This run uses the ASAP7 PDK with modified .lib files. The gates' delay, capacitance and power values were changed, so the results differ from those of the original ASAP7. The other PDK files (.lef, .gds, wire RC) are unchanged.

--- config.mk ---
export PLATFORM = asap7
export DESIGN_NAME = rom_ctrl_check_seq
export DESIGN_NICKNAME = d
export VERILOG_FILES = /design/src/rtl/rom_ctrl_seq_pkg.sv /design/src/rtl/rom_ctrl_digest_reg.sv /design/src/rtl/rom_ctrl_check_seq.sv
export SDC_FILE = /design/constraint.sdc
export NUM_CORES = 1
export LEC_CHECK = 0
export BC_NLDM_LIB_FILES = /design/modified/asap7sc7p5t_AO_RVT_FF_nldm_211120.lib /design/modified/asap7sc7p5t_INVBUF_RVT_FF_nldm_220122.lib /design/modified/asap7sc7p5t_OA_RVT_FF_nldm_211120.lib /design/modified/asap7sc7p5t_SIMPLE_RVT_FF_nldm_211120.lib /design/modified/asap7sc7p5t_SEQ_RVT_FF_nldm_220123.lib
export BUFFER_PORTS_ARGS = -buffer_cell BUFx2_ASAP7_75t_R
export CAP_MARGIN = 20
export CELL_PAD_IN_SITES_DETAIL_PLACEMENT = 2
export CELL_PAD_IN_SITES_GLOBAL_PLACEMENT = 2
export CORE_MARGIN = 0.75
export CORE_UTILIZATION = 35
export CORNER = BC
export CTS_BUF_LIST = BUFx8_ASAP7_75t_R BUFx16f_ASAP7_75t_R
export CTS_CLUSTER_DIAMETER = 10
export DETAILED_ROUTE_END_ITERATION = 6
export PLACE_DENSITY = 0.79
export REMOVE_ABC_BUFFERS = 1
export SKIP_CTS_REPAIR_TIMING = 1
export SLEW_MARGIN = 20
export SYNTH_ARGS = -nofsm -noshare
export SYNTH_HDL_FRONTEND = slang
export SYNTH_SLANG_ARGS = --single-unit
--- constraint.sdc ---
# times in ps, capacitances in fF
create_clock -name clk_i -period 190 [get_ports clk_i]
set_input_delay 9.5 -clock clk_i [delete_from_list [all_inputs] [get_ports clk_i]]
set_output_delay 9.5 -clock clk_i [all_outputs]
set_load 1 [all_outputs]
--- src/rtl/rom_ctrl_seq_pkg.sv ---
// Shared types and helpers for the ROM integrity-check sequencer.
package rom_ctrl_seq_pkg;

  // One-hot-ish sparse encoding: every pair of states differs in at least 3 bits,
  // so a single upset can never turn one legal state into another.
  localparam int unsigned StateWidth = 6;

  typedef enum logic [StateWidth-1:0] {
    ReadLow    = 6'b101100,
    ReadHigh   = 6'b010110,
    WaitDigest = 6'b001011,
    Compare    = 6'b110001,
    Done       = 6'b011101,
    Invalid    = 6'b100010
  } state_e;

  // Address width for a memory of the given depth (at least one bit).
  function automatic int unsigned vbits(input int unsigned value);
    return (value <= 1) ? 1 : $clog2(value);
  endfunction

  // Position of a ROM address within the top (digest) region; the caller
  // truncates to its address width so out-of-region addresses simply wrap.
  function automatic int unsigned top_idx(input int unsigned addr,
                                          input int unsigned depth,
                                          input int unsigned top_count);
    return addr + top_count - depth;
  endfunction

endpackage

--- src/rtl/rom_ctrl_digest_reg.sv ---
// Capture register for the expected digest words read from the top of ROM.
module rom_ctrl_digest_reg
  import rom_ctrl_seq_pkg::*;
#(
  parameter int unsigned Count = 2,
  parameter int unsigned DW    = 32
) (
  input  logic                  clk_i,
  input  logic                  rst_ni,
  input  logic [Count-1:0]      we_i,
  input  logic [DW-1:0]         wdata_i,
  output logic [Count*DW-1:0]   data_o
);

  logic [Count-1:0][DW-1:0] words_q;

  // Each word is written independently; word 0 occupies the low bits of data_o.
  always_ff @(posedge clk_i or negedge rst_ni) begin
    if (!rst_ni) begin
      words_q <= '0;
    end else begin
      for (int i = 0; i < int'(Count); i++) begin
        if (we_i[i]) words_q[i] <= wdata_i;
      end
    end
  end

  assign data_o = words_q;

endmodule

--- src/rtl/rom_ctrl_check_seq.sv ---
// Boot-time ROM integrity check sequencer.
//
// state      | meaning
// -----------+-----------------------------------------------------------
// ReadLow    | streaming non-top ROM words to KMAC
// ReadHigh   | reading top words into the expected-digest register
// WaitDigest | ROM fully read, waiting for the KMAC digest
// Compare    | one cycle comparing expected vs computed digest
// Done       | result reported, bus owns the ROM
// Invalid    | protocol violation, fatal alert held until reset
module rom_ctrl_check_seq
  import rom_ctrl_seq_pkg::*;
#(
  parameter int unsigned RomDepth    = 16,
  parameter int unsigned RomTopCount = 2,
  parameter int unsigned DW          = 32,
  localparam int unsigned AW         = vbits(RomDepth)
) (
  input  logic                        clk_i,
  input  logic                        rst_ni,
  input  logic                        counter_done_i,
  input  logic [AW-1:0]               counter_data_addr_i,
  input  logic                        counter_last_nontop_i,
  output logic                        counter_data_rdy_o,
  input  logic                        rom_rvalid_i,
  input  logic [DW-1:0]               rom_rdata_i,
  output logic                        kmac_vld_o,
  output logic [DW-1:0]               kmac_data_o,
  output logic                        kmac_last_o,
  input  logic                        kmac_rdy_i,
  input  logic                        kmac_digest_vld_i,
  input  logic [RomTopCount*DW-1:0]   kmac_digest_i,
  output logic                        bus_sel_o,
  output logic                        pwrmgr_done_o,
  output logic                        pwrmgr_good_o,
  output logic                        alert_o
);

  state_e                    state_q, state_d;
  logic [RomTopCount*DW-1:0] kmac_q;
  logic [RomTopCount*DW-1:0] exp_flat;
  logic                      got_q;
  logic                      good_q, good_d;
  logic                      done_q, good_out_q, bus_sel_q, alert_q;
  logic [AW-1:0]             top_addr;
  logic [RomTopCount-1:0]    exp_we;
  logic                      digest_capture;

  assign top_addr = AW'(top_idx(32'(counter_data_addr_i), RomDepth, RomTopCount));

  // Only the first digest strobe while the top words are being read or awaited is kept.
  assign digest_capture = kmac_digest_vld_i && !got_q &&
                          ((state_q == ReadHigh) || (state_q == WaitDigest));

  // Route each valid top-region word to its slot in the expected digest.
  always_comb begin
    exp_we = '0;
    for (int i = 0; i < int'(RomTopCount); i++) begin
      exp_we[i] = (state_q == ReadHigh) && rom_rvalid_i && (top_addr == AW'(i));
    end
  end

  rom_ctrl_digest_reg #(
    .Count (RomTopCount),
    .DW    (DW)
  ) u_digest (
    .clk_i   (clk_i),
    .rst_ni  (rst_ni),
    .we_i    (exp_we),
    .wdata_i (rom_rdata_i),
    .data_o  (exp_flat)
  );

  // Handshake muxing: KMAC sees ROM data only while non-top words stream.
  always_comb begin
    kmac_vld_o         = 1'b0;
    kmac_data_o        = '0;
    kmac_last_o        = 1'b0;
    counter_data_rdy_o = 1'b0;
    case (state_q)
      ReadLow: begin
        kmac_vld_o         = rom_rvalid_i;
        kmac_data_o        = rom_rdata_i;
        kmac_last_o        = counter_last_nontop_i;
        counter_data_rdy_o = kmac_rdy_i;
      end
      ReadHigh: counter_data_rdy_o = 1'b1;
      default: ;
    endcase
  end

  // Next-state logic with protocol checking; any unknown encoding falls to Invalid.
  always_comb begin
    state_d = state_q;
    good_d  = good_q;
    case (state_q)
      ReadLow: begin
        if (counter_done_i || kmac_digest_vld_i) begin
          state_d = Invalid;
        end else if (kmac_vld_o && kmac_rdy_i && kmac_last_o) begin
          state_d = ReadHigh;
        end
      end
      ReadHigh: begin
        if (kmac_digest_vld_i && got_q) begin
          state_d = Invalid;
        end else if (counter_done_i) begin
          state_d = (got_q || kmac_digest_vld_i) ? Compare : WaitDigest;
        end
      end
      WaitDigest: begin
        if (!counter_done_i) begin
          state_d = Invalid;
        end else if (kmac_digest_vld_i) begin
          state_d = Compare;
        end
      end
      Compare: begin
        if (!counter_done_i || kmac_digest_vld_i) begin
          state_d = Invalid;
        end else begin
          good_d  = (exp_flat == kmac_q);
          state_d = Done;
        end
      end
      Done: begin
        if (!counter_done_i || kmac_digest_vld_i) state_d = Invalid;
      end
      Invalid: state_d = Invalid;
      default: state_d = Invalid;
    endcase
  end

  // State, digest capture and glitch-free registered outputs.
  always_ff @(posedge clk_i or negedge rst_ni) begin
    if (!rst_ni) begin
      state_q    <= ReadLow;
      kmac_q     <= '0;
      got_q      <= 1'b0;
      good_q     <= 1'b0;
      done_q     <= 1'b0;
      good_out_q <= 1'b0;
      bus_sel_q  <= 1'b0;
      alert_q    <= 1'b0;
    end else begin
      state_q    <= state_d;
      good_q     <= good_d;
      if (digest_capture) begin
        kmac_q <= kmac_digest_i;
        got_q  <= 1'b1;
      end
      done_q     <= (state_d == Done);
      good_out_q <= (state_d == Done) && good_d;
      bus_sel_q  <= (state_d == Done);
      alert_q    <= (state_d == Invalid);
    end
  end

  assign pwrmgr_done_o = done_q;
  assign pwrmgr_good_o = good_out_q;
  assign bus_sel_o     = bus_sel_q;
  assign alert_o       = alert_q;

endmodule

--- asap7_excerpts/config.mk ---
# Excerpt of asap7/config.mk
# The design's config.mk overrides what is set with ?=.
export DONT_USE_CELLS          = *x1p*_ASAP7* *xp*_ASAP7*
export DONT_USE_CELLS          += SDF* ICG*
export PLACE_DENSITY ?= 0.60
export MIN_ROUTING_LAYER       ?= M2
export MIN_CLK_ROUTING_LAYER   ?= M4
export MAX_ROUTING_LAYER       ?= M7
--- asap7_excerpts/tech.lef ---
# Excerpt of asap7/lef/asap7_tech_1x_201209.lef
LAYER M1
  TYPE ROUTING ;
  DIRECTION VERTICAL ;
  PITCH 0.036 ;
  WIDTH 0.018 ;
END M1
LAYER M2
  TYPE ROUTING ;
  DIRECTION HORIZONTAL ;
  WIDTH 0.018 ;
  PITCH 0.045 0.036 ;
END M2
LAYER M3
  TYPE ROUTING ;
  DIRECTION VERTICAL ;
  PITCH 0.036 ;
  WIDTH 0.018 ;
END M3
LAYER M4
  TYPE ROUTING ;
  DIRECTION HORIZONTAL ;
  PITCH 0.048 ;
  WIDTH 0.024 ;
END M4
LAYER M5
  TYPE ROUTING ;
  DIRECTION VERTICAL ;
  PITCH 0.048 ;
  WIDTH 0.024 ;
END M5
LAYER M6
  TYPE ROUTING ;
  DIRECTION HORIZONTAL ;
  PITCH 0.064 ;
  WIDTH 0.032 ;
END M6
LAYER M7
  TYPE ROUTING ;
  DIRECTION VERTICAL ;
  PITCH 0.064 ;
  WIDTH 0.032 ;
  TYPE ROUTING ;
  DIRECTION VERTICAL ;
END M7
# Excerpt of asap7/lef/asap7sc7p5t_28_R_1x_220121a.lef
SITE asap7sc7p5t
  CLASS CORE ;
  SIZE 0.054 BY 0.270 ;
END asap7sc7p5t
--- asap7_excerpts/setRC.tcl ---
# Excerpt of asap7/setRC.tcl
# kohm/um and fF/um, for estimates until the routed wires are extracted.
set_layer_rc -layer M2 -resistance 4.62311E-02 -capacitance 1.84542E-01
set_layer_rc -layer M3 -resistance 3.63251E-02 -capacitance 1.53955E-01
set_layer_rc -layer M4 -resistance 2.03083E-02 -capacitance 1.89434E-01
set_layer_rc -layer M5 -resistance 1.93005E-02 -capacitance 1.71593E-01
set_layer_rc -layer M6 -resistance 1.18619E-02 -capacitance 1.76146E-01
set_layer_rc -layer M7 -resistance 1.25311E-02 -capacitance 1.47030E-01
set_wire_rc -signal -resistance 3.23151E-02 -capacitance 1.73323E-01
set_wire_rc -clock -resistance 5.13971E-02 -capacitance 1.44549E-01
--- asap7_excerpts/modified/cells.lib ---
/* modified .lib (not the original values) */
/* Excerpt of the modified library that the flow read. It holds, for a selection of cell families,
   the type with the most total area after synthesis. Some cells of the worst setup path after
   synthesis are included. Delay tables are given for some arcs of that path, cut to the rows and
   columns near its slews and loads. The other tables are samples, cut to their first index points.
   Units and nominal conditions, the same in each file, are given once. Everything else is left out.
   */
/* /design/modified/asap7sc7p5t_AO_RVT_FF_nldm_211120.lib (modified) */
library (asap7sc7p5t_AO_RVT_FF_nldm_211120) {
  delay_model : table_lookup;
  capacitive_load_unit (1,ff);
  leakage_power_unit : "1pW";
  time_unit : "1ps";
  voltage_unit : "1V";
  input_threshold_pct_fall : 50;
  input_threshold_pct_rise : 50;
  nom_voltage : 0.77;
  output_threshold_pct_fall : 50;
  output_threshold_pct_rise : 50;
  slew_lower_threshold_pct_fall : 10;
  slew_lower_threshold_pct_rise : 10;
  slew_upper_threshold_pct_fall : 90;
  slew_upper_threshold_pct_rise : 90;
  lu_table_template (delay_template_7x7_x1) {
    variable_1 : input_net_transition;
    variable_2 : total_output_net_capacitance;
  }
  power_lut_template (power_template_7x7_x1) {
    variable_1 : input_transition_time;
    variable_2 : total_output_net_capacitance;
  }
  cell (AO21x1_ASAP7_75t_R) {
    area : 0.08748;
    leakage_power () {
      value : 45.9285;
    }
    pin (Y) {
      direction : output;
      function : "(A1 * A2) + (B)";
      timing () {
        related_pin : "A1";
        timing_sense : positive_unate;
        timing_type : combinational;
        cell_rise (delay_template_7x7_x1) {
          index_1 ("5, 10, 20");
          index_2 ("0.72, 1.44, 2.88");
          values ( \
            "14.8897, 17.6365, 22.5565", \
            "15.9499, 18.7012, 23.6146", \
            "17.7052, 20.5068, 25.4726" \
          );
        }
      }
      internal_power () {
        related_pin : "B";
        when : "(!A1 * !A2)";
        rise_power (power_template_7x7_x1) {
          index_1 ("5, 10, 20");
          index_2 ("0.72, 1.44");
          values ( \
            "0.067264, 0.0704284", \
            "0.0640343, 0.0666382", \
            "0.0621432, 0.0645035" \
          );
        }
      }
    }
    pin (A1) {
      direction : input;
      capacitance : 0.675809;
    }
    pin (A2) {
      direction : input;
      capacitance : 0.691249;
    }
    pin (B) {
      direction : input;
      capacitance : 0.691565;
    }
  }
}
/* /design/modified/asap7sc7p5t_INVBUF_RVT_FF_nldm_220122.lib (modified) */
library (asap7sc7p5t_INVBUF_RVT_FF_nldm_211120) {
  lu_table_template (delay_template_7x7_x1) {
    variable_1 : input_net_transition;
    variable_2 : total_output_net_capacitance;
  }
  cell (BUFx2_ASAP7_75t_R) {
    area : 0.0729;
    leakage_power () {
      value : 66.9735;
    }
    pin (Y) {
      direction : output;
      function : "A";
      timing () {
        related_pin : "A";
        timing_sense : positive_unate;
        timing_type : combinational;
        cell_rise (delay_template_7x7_x1) {
          index_1 ("5, 10, 20, 40");
          index_2 ("2.88, 5.76, 11.52");
          values ( \
            "9.54185, 12.1255, 17.0143", \
            "10.5096, 13.0949, 17.9828", \
            "12.2221, 14.8008, 19.6881", \
            "14.6059, 17.1931, 22.127" \
          );
        }
      }
    }
    pin (A) {
      direction : input;
      capacitance : 0.461634;
    }
  }
  cell (BUFx3_ASAP7_75t_R) {
    area : 0.08748;
    pin (Y) {
      direction : output;
      function : "A";
      timing () {
        related_pin : "A";
        timing_sense : positive_unate;
        timing_type : combinational;
        cell_rise (delay_template_7x7_x1) {
          index_1 ("10, 20");
          index_2 ("5.76, 11.52, 23.04");
          values ( \
            "11.1286, 14.472, 20.951", \
            "12.8485, 16.1649, 22.6459" \
          );
        }
      }
    }
    pin (A) {
      direction : input;
      capacitance : 0.55481;
    }
  }
  cell (INVx1_ASAP7_75t_R) {
    area : 0.04374;
    leakage_power () {
      value : 17.2866;
    }
    pin (Y) {
      direction : output;
      function : "!A";
      timing () {
        related_pin : "A";
        timing_sense : negative_unate;
        timing_type : combinational;
        cell_rise (delay_template_7x7_x1) {
          index_1 ("20, 40");
          index_2 ("2.88, 5.76, 11.52");
          values ( \
            "12.2165, 17.9952, 29.4209", \
            "16.2949, 23.2625, 34.8693" \
          );
        }
      }
    }
    pin (A) {
      direction : input;
      capacitance : 0.608507;
    }
  }
}
/* /design/modified/asap7sc7p5t_OA_RVT_FF_nldm_211120.lib (modified) */
library (asap7sc7p5t_OA_RVT_FF_nldm_211120) {
  lu_table_template (delay_template_7x7_x1) {
    variable_1 : input_net_transition;
    variable_2 : total_output_net_capacitance;
  }
  cell (OA21x2_ASAP7_75t_R) {
    area : 0.10206;
    leakage_power () {
      value : 76.9554;
    }
    pin (Y) {
      direction : output;
      function : "(A1 * B) + (A2 * B)";
      timing () {
        related_pin : "A2";
        timing_sense : positive_unate;
        timing_type : combinational;
        cell_rise (delay_template_7x7_x1) {
          index_1 ("5, 10, 20");
          index_2 ("1.44, 2.88");
          values ( \
            "17.6486, 20.5943", \
            "19.2474, 22.1927", \
            "22.4098, 25.3474" \
          );
        }
      }
    }
    pin (A1) {
      direction : input;
      capacitance : 0.581256;
    }
    pin (A2) {
      direction : input;
      capacitance : 0.609581;
    }
    pin (B) {
      direction : input;
      capacitance : 0.598142;
    }
  }
}
/* /design/modified/asap7sc7p5t_SIMPLE_RVT_FF_nldm_211120.lib (modified) */
library (asap7sc7p5t_SIMPLE_RVT_FF_nldm_250407) {
  lu_table_template (delay_template_7x7) {
    variable_1 : input_net_transition;
    variable_2 : total_output_net_capacitance;
  }
  power_lut_template (power_template_7x7) {
    variable_1 : input_transition_time;
    variable_2 : total_output_net_capacitance;
  }
  cell (AND2x2_ASAP7_75t_R) {
    area : 0.08748;
    cell_leakage_power : 50.2642;
    leakage_power () {
      value : 50.2642;
    }
    pin (Y) {
      direction : output;
      function : "(A * B)";
    }
    pin (A) {
      direction : input;
      capacitance : 0.62208;
    }
    pin (B) {
      direction : input;
      capacitance : 0.634712;
    }
  }
  cell (AND3x1_ASAP7_75t_R) {
    area : 0.08748;
    pin (Y) {
      direction : output;
      function : "(A * B * C)";
      timing () {
        related_pin : "C";
        timing_sense : positive_unate;
        timing_type : combinational;
        cell_rise (delay_template_7x7) {
          index_1 ("10, 20");
          index_2 ("0.72, 1.44");
          values ( \
            "11.7506, 13.4668", \
            "12.5417, 14.2637" \
          );
        }
      }
    }
    pin (A) {
      direction : input;
      capacitance : 0.718654;
    }
    pin (B) {
      direction : input;
      capacitance : 0.673692;
    }
    pin (C) {
      direction : input;
      capacitance : 0.709959;
    }
  }
  cell (AND4x2_ASAP7_75t_R) {
    area : 0.11664;
    pin (Y) {
      direction : output;
      function : "(A * B * C * D)";
      timing () {
        related_pin : "B";
        timing_sense : positive_unate;
        timing_type : combinational;
        cell_rise (delay_template_7x7) {
          index_1 ("20, 40");
          index_2 ("2.88, 5.76");
          values ( \
            "20.6624, 24.1731", \
            "23.1774, 26.7265" \
          );
        }
      }
    }
    pin (A) {
      direction : input;
      capacitance : 0.722533;
    }
    pin (B) {
      direction : input;
      capacitance : 0.675006;
    }
    pin (C) {
      direction : input;
      capacitance : 0.672504;
    }
    pin (D) {
      direction : input;
      capacitance : 0.692008;
    }
  }
  cell (NAND2x1_ASAP7_75t_R) {
    area : 0.08748;
    cell_leakage_power : 35.0509;
    leakage_power () {
      value : 35.0509;
    }
    pin (Y) {
      direction : output;
      function : "(!A) + (!B)";
      timing () {
        related_pin : "A";
        timing_sense : negative_unate;
        timing_type : combinational;
        cell_rise (delay_template_7x7) {
          index_1 ("5, 10");
          index_2 ("0.72, 1.44");
          values ( \
            "5.9713, 7.51304", \
            "7.23336, 8.78431" \
          );
        }
      }
    }
    pin (A) {
      direction : input;
      capacitance : 0.863184;
    }
    pin (B) {
      direction : input;
      capacitance : 0.86444;
    }
  }
  cell (NOR2x1_ASAP7_75t_R) {
    area : 0.08748;
    cell_leakage_power : 31.1936;
    leakage_power () {
      value : 31.1936;
    }
    pin (Y) {
      direction : output;
      function : "(!A * !B)";
      timing () {
        related_pin : "A";
        timing_sense : negative_unate;
        timing_type : combinational;
        cell_rise (delay_template_7x7) {
          index_1 ("5, 10, 20");
          index_2 ("0.72, 1.44");
          values ( \
            "7.34494, 9.38989", \
            "8.66425, 10.7745", \
            "10.3639, 12.8799" \
          );
        }
      }
      internal_power () {
        related_pin : "B";
        rise_power (power_template_7x7) {
          index_1 ("5, 10, 20");
          index_2 ("0.72, 1.44");
          values ( \
            "0.372977, 0.381597", \
            "0.363394, 0.370542", \
            "0.3617, 0.365327" \
          );
        }
      }
    }
    pin (A) {
      direction : input;
      capacitance : 1.03497;
    }
    pin (B) {
      direction : input;
      capacitance : 1.04898;
    }
  }
  cell (OR3x1_ASAP7_75t_R) {
    area : 0.08748;
    cell_leakage_power : 66.9822;
    leakage_power () {
      value : 66.9822;
    }
    pin (Y) {
      direction : output;
      function : "(A) + (B) + (C)";
      timing () {
        related_pin : "A";
        timing_sense : positive_unate;
        timing_type : combinational;
        cell_rise (delay_template_7x7) {
          index_1 ("5, 10, 20");
          index_2 ("0.72, 1.44, 2.88");
          values ( \
            "8.88712, 10.7388, 14.2096", \
            "10.1391, 11.9931, 15.4705", \
            "11.8491, 13.7299, 17.2549" \
          );
        }
      }
    }
    pin (A) {
      direction : input;
      capacitance : 0.542567;
    }
    pin (B) {
      direction : input;
      capacitance : 0.508945;
    }
    pin (C) {
      direction : input;
      capacitance : 0.536402;
    }
  }
  cell (TIEHIx1_ASAP7_75t_R) {
    area : 0.04374;
    cell_leakage_power : 0.830252;
    leakage_power () {
      value : 0.830252;
    }
    pin (H) {
      direction : output;
      function : "1";
    }
  }
  cell (XNOR2x2_ASAP7_75t_R) {
    area : 0.16038;
    cell_leakage_power : 101.881;
    leakage_power () {
      value : 101.881;
    }
    pin (Y) {
      direction : output;
      function : "(A * B) + (!A * !B)";
      timing () {
        related_pin : "A";
        timing_sense : non_unate;
        timing_type : combinational;
        cell_rise (delay_template_7x7) {
          index_1 ("5, 10");
          index_2 ("1.44, 2.88");
          values ( \
            "20.9427, 23.2327", \
            "22.1096, 24.4051" \
          );
        }
      }
    }
    pin (A) {
      direction : input;
      capacitance : 1.02813;
    }
    pin (B) {
      direction : input;
      capacitance : 0.963623;
    }
  }
}
/* /design/modified/asap7sc7p5t_SEQ_RVT_FF_nldm_220123.lib (modified) */
library (asap7sc7p5t_SEQ_RVT_FF_nldm_220123) {
  lu_table_template (delay_template_7x7) {
    variable_1 : input_net_transition;
    variable_2 : total_output_net_capacitance;
  }
  power_lut_template (passive_power_template_7x1) {
    variable_1 : input_transition_time;
  }
  cell (DFFASRHQNx1_ASAP7_75t_R) {
    area : 0.37908;
    leakage_power () {
      value : 125.843;
    }
    pin (QN) {
      direction : output;
      function : "IQN";
      timing () {
        related_pin : "CLK";
        timing_sense : non_unate;
        timing_type : rising_edge;
        cell_fall (delay_template_7x7) {
          index_1 ("5, 10, 20");
          index_2 ("2.88, 5.76, 11.52");
          values ( \
            "50.0296, 60.3372, 76.9605", \
            "51.6751, 61.9796, 78.6023", \
            "54.676, 64.9811, 81.6009" \
          );
        }
      }
    }
    pin (CLK) {
      direction : input;
      capacitance : 0.437742;
      internal_power () {
        when : "(!D * !RESETN * !SETN * !QN)";
        rise_power (passive_power_template_7x1) {
          index_1 ("5, 10");
          values ( \
            "0.177285, 0.17472" \
          );
        }
      }
    }
    pin (D) {
      direction : input;
      capacitance : 0.542383;
    }
    pin (RESETN) {
      direction : input;
      capacitance : 0.698531;
    }
    pin (SETN) {
      direction : input;
      capacitance : 1.01308;
    }
    ff (IQN,IQNN) {
      clear : "!SETN";
      clocked_on : "CLK";
      next_state : "!D";
      preset : "!RESETN";
    }
  }
}
The following results are with the modified .lib, not the original.
-- The excerpt's cells in the synthesized netlist
- instances and area (cell ; count ; area of all instances (um^2)):
    DFFASRHQNx1 ; 139 ; 52.692
    AO21x1 ; 133 ; 11.635
    NOR2x1 ; 124 ; 10.848
    XNOR2x2 ; 51 ; 8.179
    AND2x2 ; 43 ; 3.762
    BUFx2 ; 32 ; 2.333
    INVx1 ; 27 ; 1.181
    OA21x2 ; 11 ; 1.123
    NAND2x1 ; 10 ; 0.875
    OR3x1 ; 7 ; 0.612
    AND3x1 ; 5 ; 0.437
    AND4x2 ; 2 ; 0.233
    BUFx3 ; 1 ; 0.087
    TIEHIx1 ; 1 ; 0.044
    types not in the excerpt (18) ; 57 ; 6.751
    total ; 643 ; 100.792

-- Slew, load and delay along the worst setup path after synthesis
No wires, ideal clock.
- path kind: register to register
- launch clock arrival: 0.0 ps
- arcs (cell ; arc ; edge in and out ; input transition (ps) ; load (fF) ; arc delay (ps) ; arrival at the output (ps)):
    DFFASRHQNx1 ; CLK -> QN ; rise -> fall ; 0.0 ; 3.16 ; 49.4 ; 49.4
    INVx1 ; A -> Y ; fall -> rise ; 30.1 ; 4.83 ; 18.6 ; 68.0
    AND4x2 ; B -> Y ; rise -> rise ; 26.1 ; 3.81 ; 22.6 ; 90.6
    OA21x2 ; A2 -> Y ; rise -> rise ; 12.9 ; 1.93 ; 21.2 ; 111.7
    AND3x1 ; C -> Y ; rise -> rise ; 11.8 ; 0.46 ; 11.3 ; 123.0
    BUFx2 ; A -> Y ; rise -> rise ; 5.3 ; 4.71 ; 11.2 ; 134.2
    BUFx3 ; A -> Y ; rise -> rise ; 10.7 ; 8.73 ; 13.0 ; 147.2
    BUFx2 ; A -> Y ; rise -> rise ; 12.9 ; 6.83 ; 14.5 ; 161.7
    OA21x2 ; A2 -> Y ; rise -> rise ; 14.6 ; 0.54 ; 18.9 ; 180.6
- arrival: 180.6 ps
- data required time: 174.3 ps
- slack: -6.3 ps

The following results are with the modified .lib, not the original.
==> results.json <==
{
  "run_status": "finished with violations",
  "violations": "setup timing",
  "worst_pin_slew_ps": 65.01,
  "num_vias": 8198,
  "insertion_delay_ps": 35,
  "gr-usage-all-layers_pct": 8.609,
  "worstPathMaxFanout": 29,
  "place_hpwl_mm": 1.794,
  "dp.cells": 1047,
  "intPower_uw": 1302,
  "clock_skew_ps": 3.715,
  "switching_power_uw": 593.0,
  "syn_avg_cell_area_sq_um": 0.1568,
  "grt_pass1_wl_mm": 3.705,
  "wl_mm": 3.063,
  "post-route-min-period_ps": 195.0,
  "drt-initial-drc-count": 186,
  "period_share_pct": 102.6,
  "ios": 146,
  "layout.cells.non_filler": 1302,
  "grt_pass1_vias": 7101,
  "leakage_uw": 0.06106,
  "synthCells": 643,
  "drv_cap": 0,
  "power_frac_comb_pct": 10.1,
  "crit_path_end_kind": "flip-flop",
  "maxSlewViolCount": 0,
  "tritoncts": "done",
  "grt_overflow": 0,
  "ys_seq_elements": 139,
  "slew_headroom_pct": 79.68,
  "num_antenna_cells": 0,
  "fin_ws_ps": -4.991,
  "grt_max_degree": 44,
  "dieArea_sq_um": 341.1,
  "synth_area_sq_um": 100.8,
  "coreArea_sq_um": 283.8,
  "numClockSinks": 139,
  "post_drt_wl_per_cell_um": 2.353,
  "worst_setup_path_start_kind": "flip-flop",
  "ant_nets": 0,
  "synth_cell_types": 32,
  "area_growth_pct": 44.25,
  "seqPwrFrac_pct": 25.8,
  "clock_path_buffers": 2,
  "finalHoldViolations": 0,
  "initial_core_util_pct": 35.51,
  "cts_max_level": 4,
  "via_per_inst": 6.296,
  "yosysWarnings": 1,
  "ir_worst_vdd_uv": 8039,
  "clockPowerShare_pct": 64.2,
  "drc": 0,
  "nets": 1273,
  "ctsRootBufferMaster": "BUFx8",
  "seq_area_frac_synth_pct": 52.28,
  "rows": 62,
  "criticalPathCategory": "reg -> reg",
  "power_density_nw_per_um2": 13030,
  "critPathArrivalTime_ps": 213,
  "swShare_pct": 31.29,
  "cts_buffers": 17,
  "place_ws_ps": 4.601,
  "port_buffers": 145,
  "required_ps": 208,
  "holdCritPathClass": "in -> reg",
  "dr.pass1.iters": 4,
  "fmax_mhz": 5128,
  "die_h_um": 18.47,
  "setup_viol": 2,
  "die_w_um": 18.47,
  "drive_gt1_share_pct": 47.37,
  "clk_pin_slew_ps": 7,
  "gp_congestion": 0.5593
}
-- logic make-up after synthesis --
logic type	share of synthesized area [%]
and+or+nand+nor	20.05
AOI/OAI and AO/OA	15.19
xor gates and xnor gates	8.433
buffers and inverters	4.007
other	0.04340
DFF	52.28
-- flip-flops by register name, indices dropped and copies added (netlist names) --
register / cells
good_q: 1
alert_o: 1
bus_sel_o: 1
u_digest.data_o: 64
pwrmgr_good_o: 1
kmac_q: 64
got_q: 1
state_q: 6
-- layout make-up --
class                           count  area (sq um)
Sequential cell                   139         52.69
Multi-Input combinational cell    439         44.32
Inverter                           29         1.327
Tap cell                          124         3.616
Fill cell                        1897         138.5
Clock buffer                       19         5.803
Tie cell                          139         6.080
Clock inverter                     12         1.021
Timing Repair Buffer              401         30.53
-- cells in the final DEF, fill, tap and decap left out, types with 16 or more instances in the layout --
| cell type | instances |
|---|---|
| AND2x2 | 42 |
| AND4x1 | 16 |
| AO21x1 | 133 |
| BUFx16f | 17 |
| BUFx2 | 360 |
| BUFx3 | 28 |
| DFFASRHQNx1 | 139 |
| INVx1 | 27 |
| NOR2x1 | 120 |
| TIEHIx1 | 139 |
| XNOR2x2 | 51 |
-- metal layers --
metal | GRT usage, % | vias to the layer above | wire length, um
M6 | 0 | 0 | 0
M5 | 2.594 | 2 | 80
M3 | 17.79 | 420 | 1720
M7 | 0 | - | 0
M2 | 19.24 | 4638 | 1071
M4 | 2.504 | 97 | 190
M1 | - | 3041 | -
-- Yosys cell counts --
cell type    count  area [sq um]
AO21x2           1        0.1021
AO21x1         133         11.63
NAND2x1         10        0.8748
OR3x1            7        0.6124
OR5x1            1        0.1166
NOR2x1         124         10.85
OA22x2           3        0.4374
BUFx3            1       0.08748
XNOR2x2         51         8.179
NAND3x1          1        0.1604
OAI21x1          3        0.3499
AND3x1           5        0.4374
AOI22x1          6        0.8748
NOR3x1           1        0.1604
BUFx2           32         2.333
AND2x2          43         3.762
OA21x2          11         1.123
AND4x2           2        0.2333
XOR2x2           2        0.3208
OA211x2          1        0.1166
BUFx6f           2        0.2916
INVx3            2        0.1458
AO32x1           2        0.2333
OR4x2            1        0.1166
TIEHIx1          1       0.04374
AO221x1          3        0.4374
AND5x1           6        0.6998
OR4x1            2        0.2041
AND4x1          16         1.633
OR2x2            4        0.3499
INVx1           27         1.181
DFFASRHQNx1    139         52.69
-- critical path, stage by stage (launching register included) --
cell and delay (ps):
DFFASRHQNx1 39, BUFx3 12, INVx3 5, AND4x2 22, OA21x2 23, AND3x2 18, BUFx6f 10, AO21x1 23
BUFx2 8
-- power groups by stage --
stage | Clock, uW | Sequential (uW) | Combinational, uW
after detailed placement | 0 | 495 | 108
after CTS | 1220 | 489 | 108
final | 1220 | 488 | 191
after global routing | 1260 | 487 | 204
after floorplan | 0 | 495 | 25.9
after global placement | 0 | 495 | 108
-- through the flow --
step	TNS [ps]	util [%]	area [sq um]	power (uW)	hold WS, ps
after global routing	-50.98	51.22	145.4	1952	-0.6179
after CTS	-53.24	45.30	128.6	1815	-18.87
after detailed placement	0	42.90	121.8	602.5	18.42
after floorplan	-16530	-	104.1	520.6	-18.10
after global placement	0	42.90	121.8	602.3	18.60
final	-6.607	51.22	145.4	1895	0.6870
-- final timing paths --
kind                                startpoint                   to  slack [ps]  depth (start not counted)
min                          kmac_digest_i[47]           kmac_q[47]         0.7                          4
max in group asynchronous               rst_ni           kmac_q[34]         147                          6
min in group asynchronous               rst_ni           state_q[3]           5                          5
max                                 state_q[2]           kmac_q[33]          -5                          8
min reg2reg                u_digest.data_o[32]  u_digest.data_o[32]          53                          2
max reg2reg                         state_q[2]           kmac_q[33]          -5                          8
Note: power is estimated with default switching activity, not from simulation.
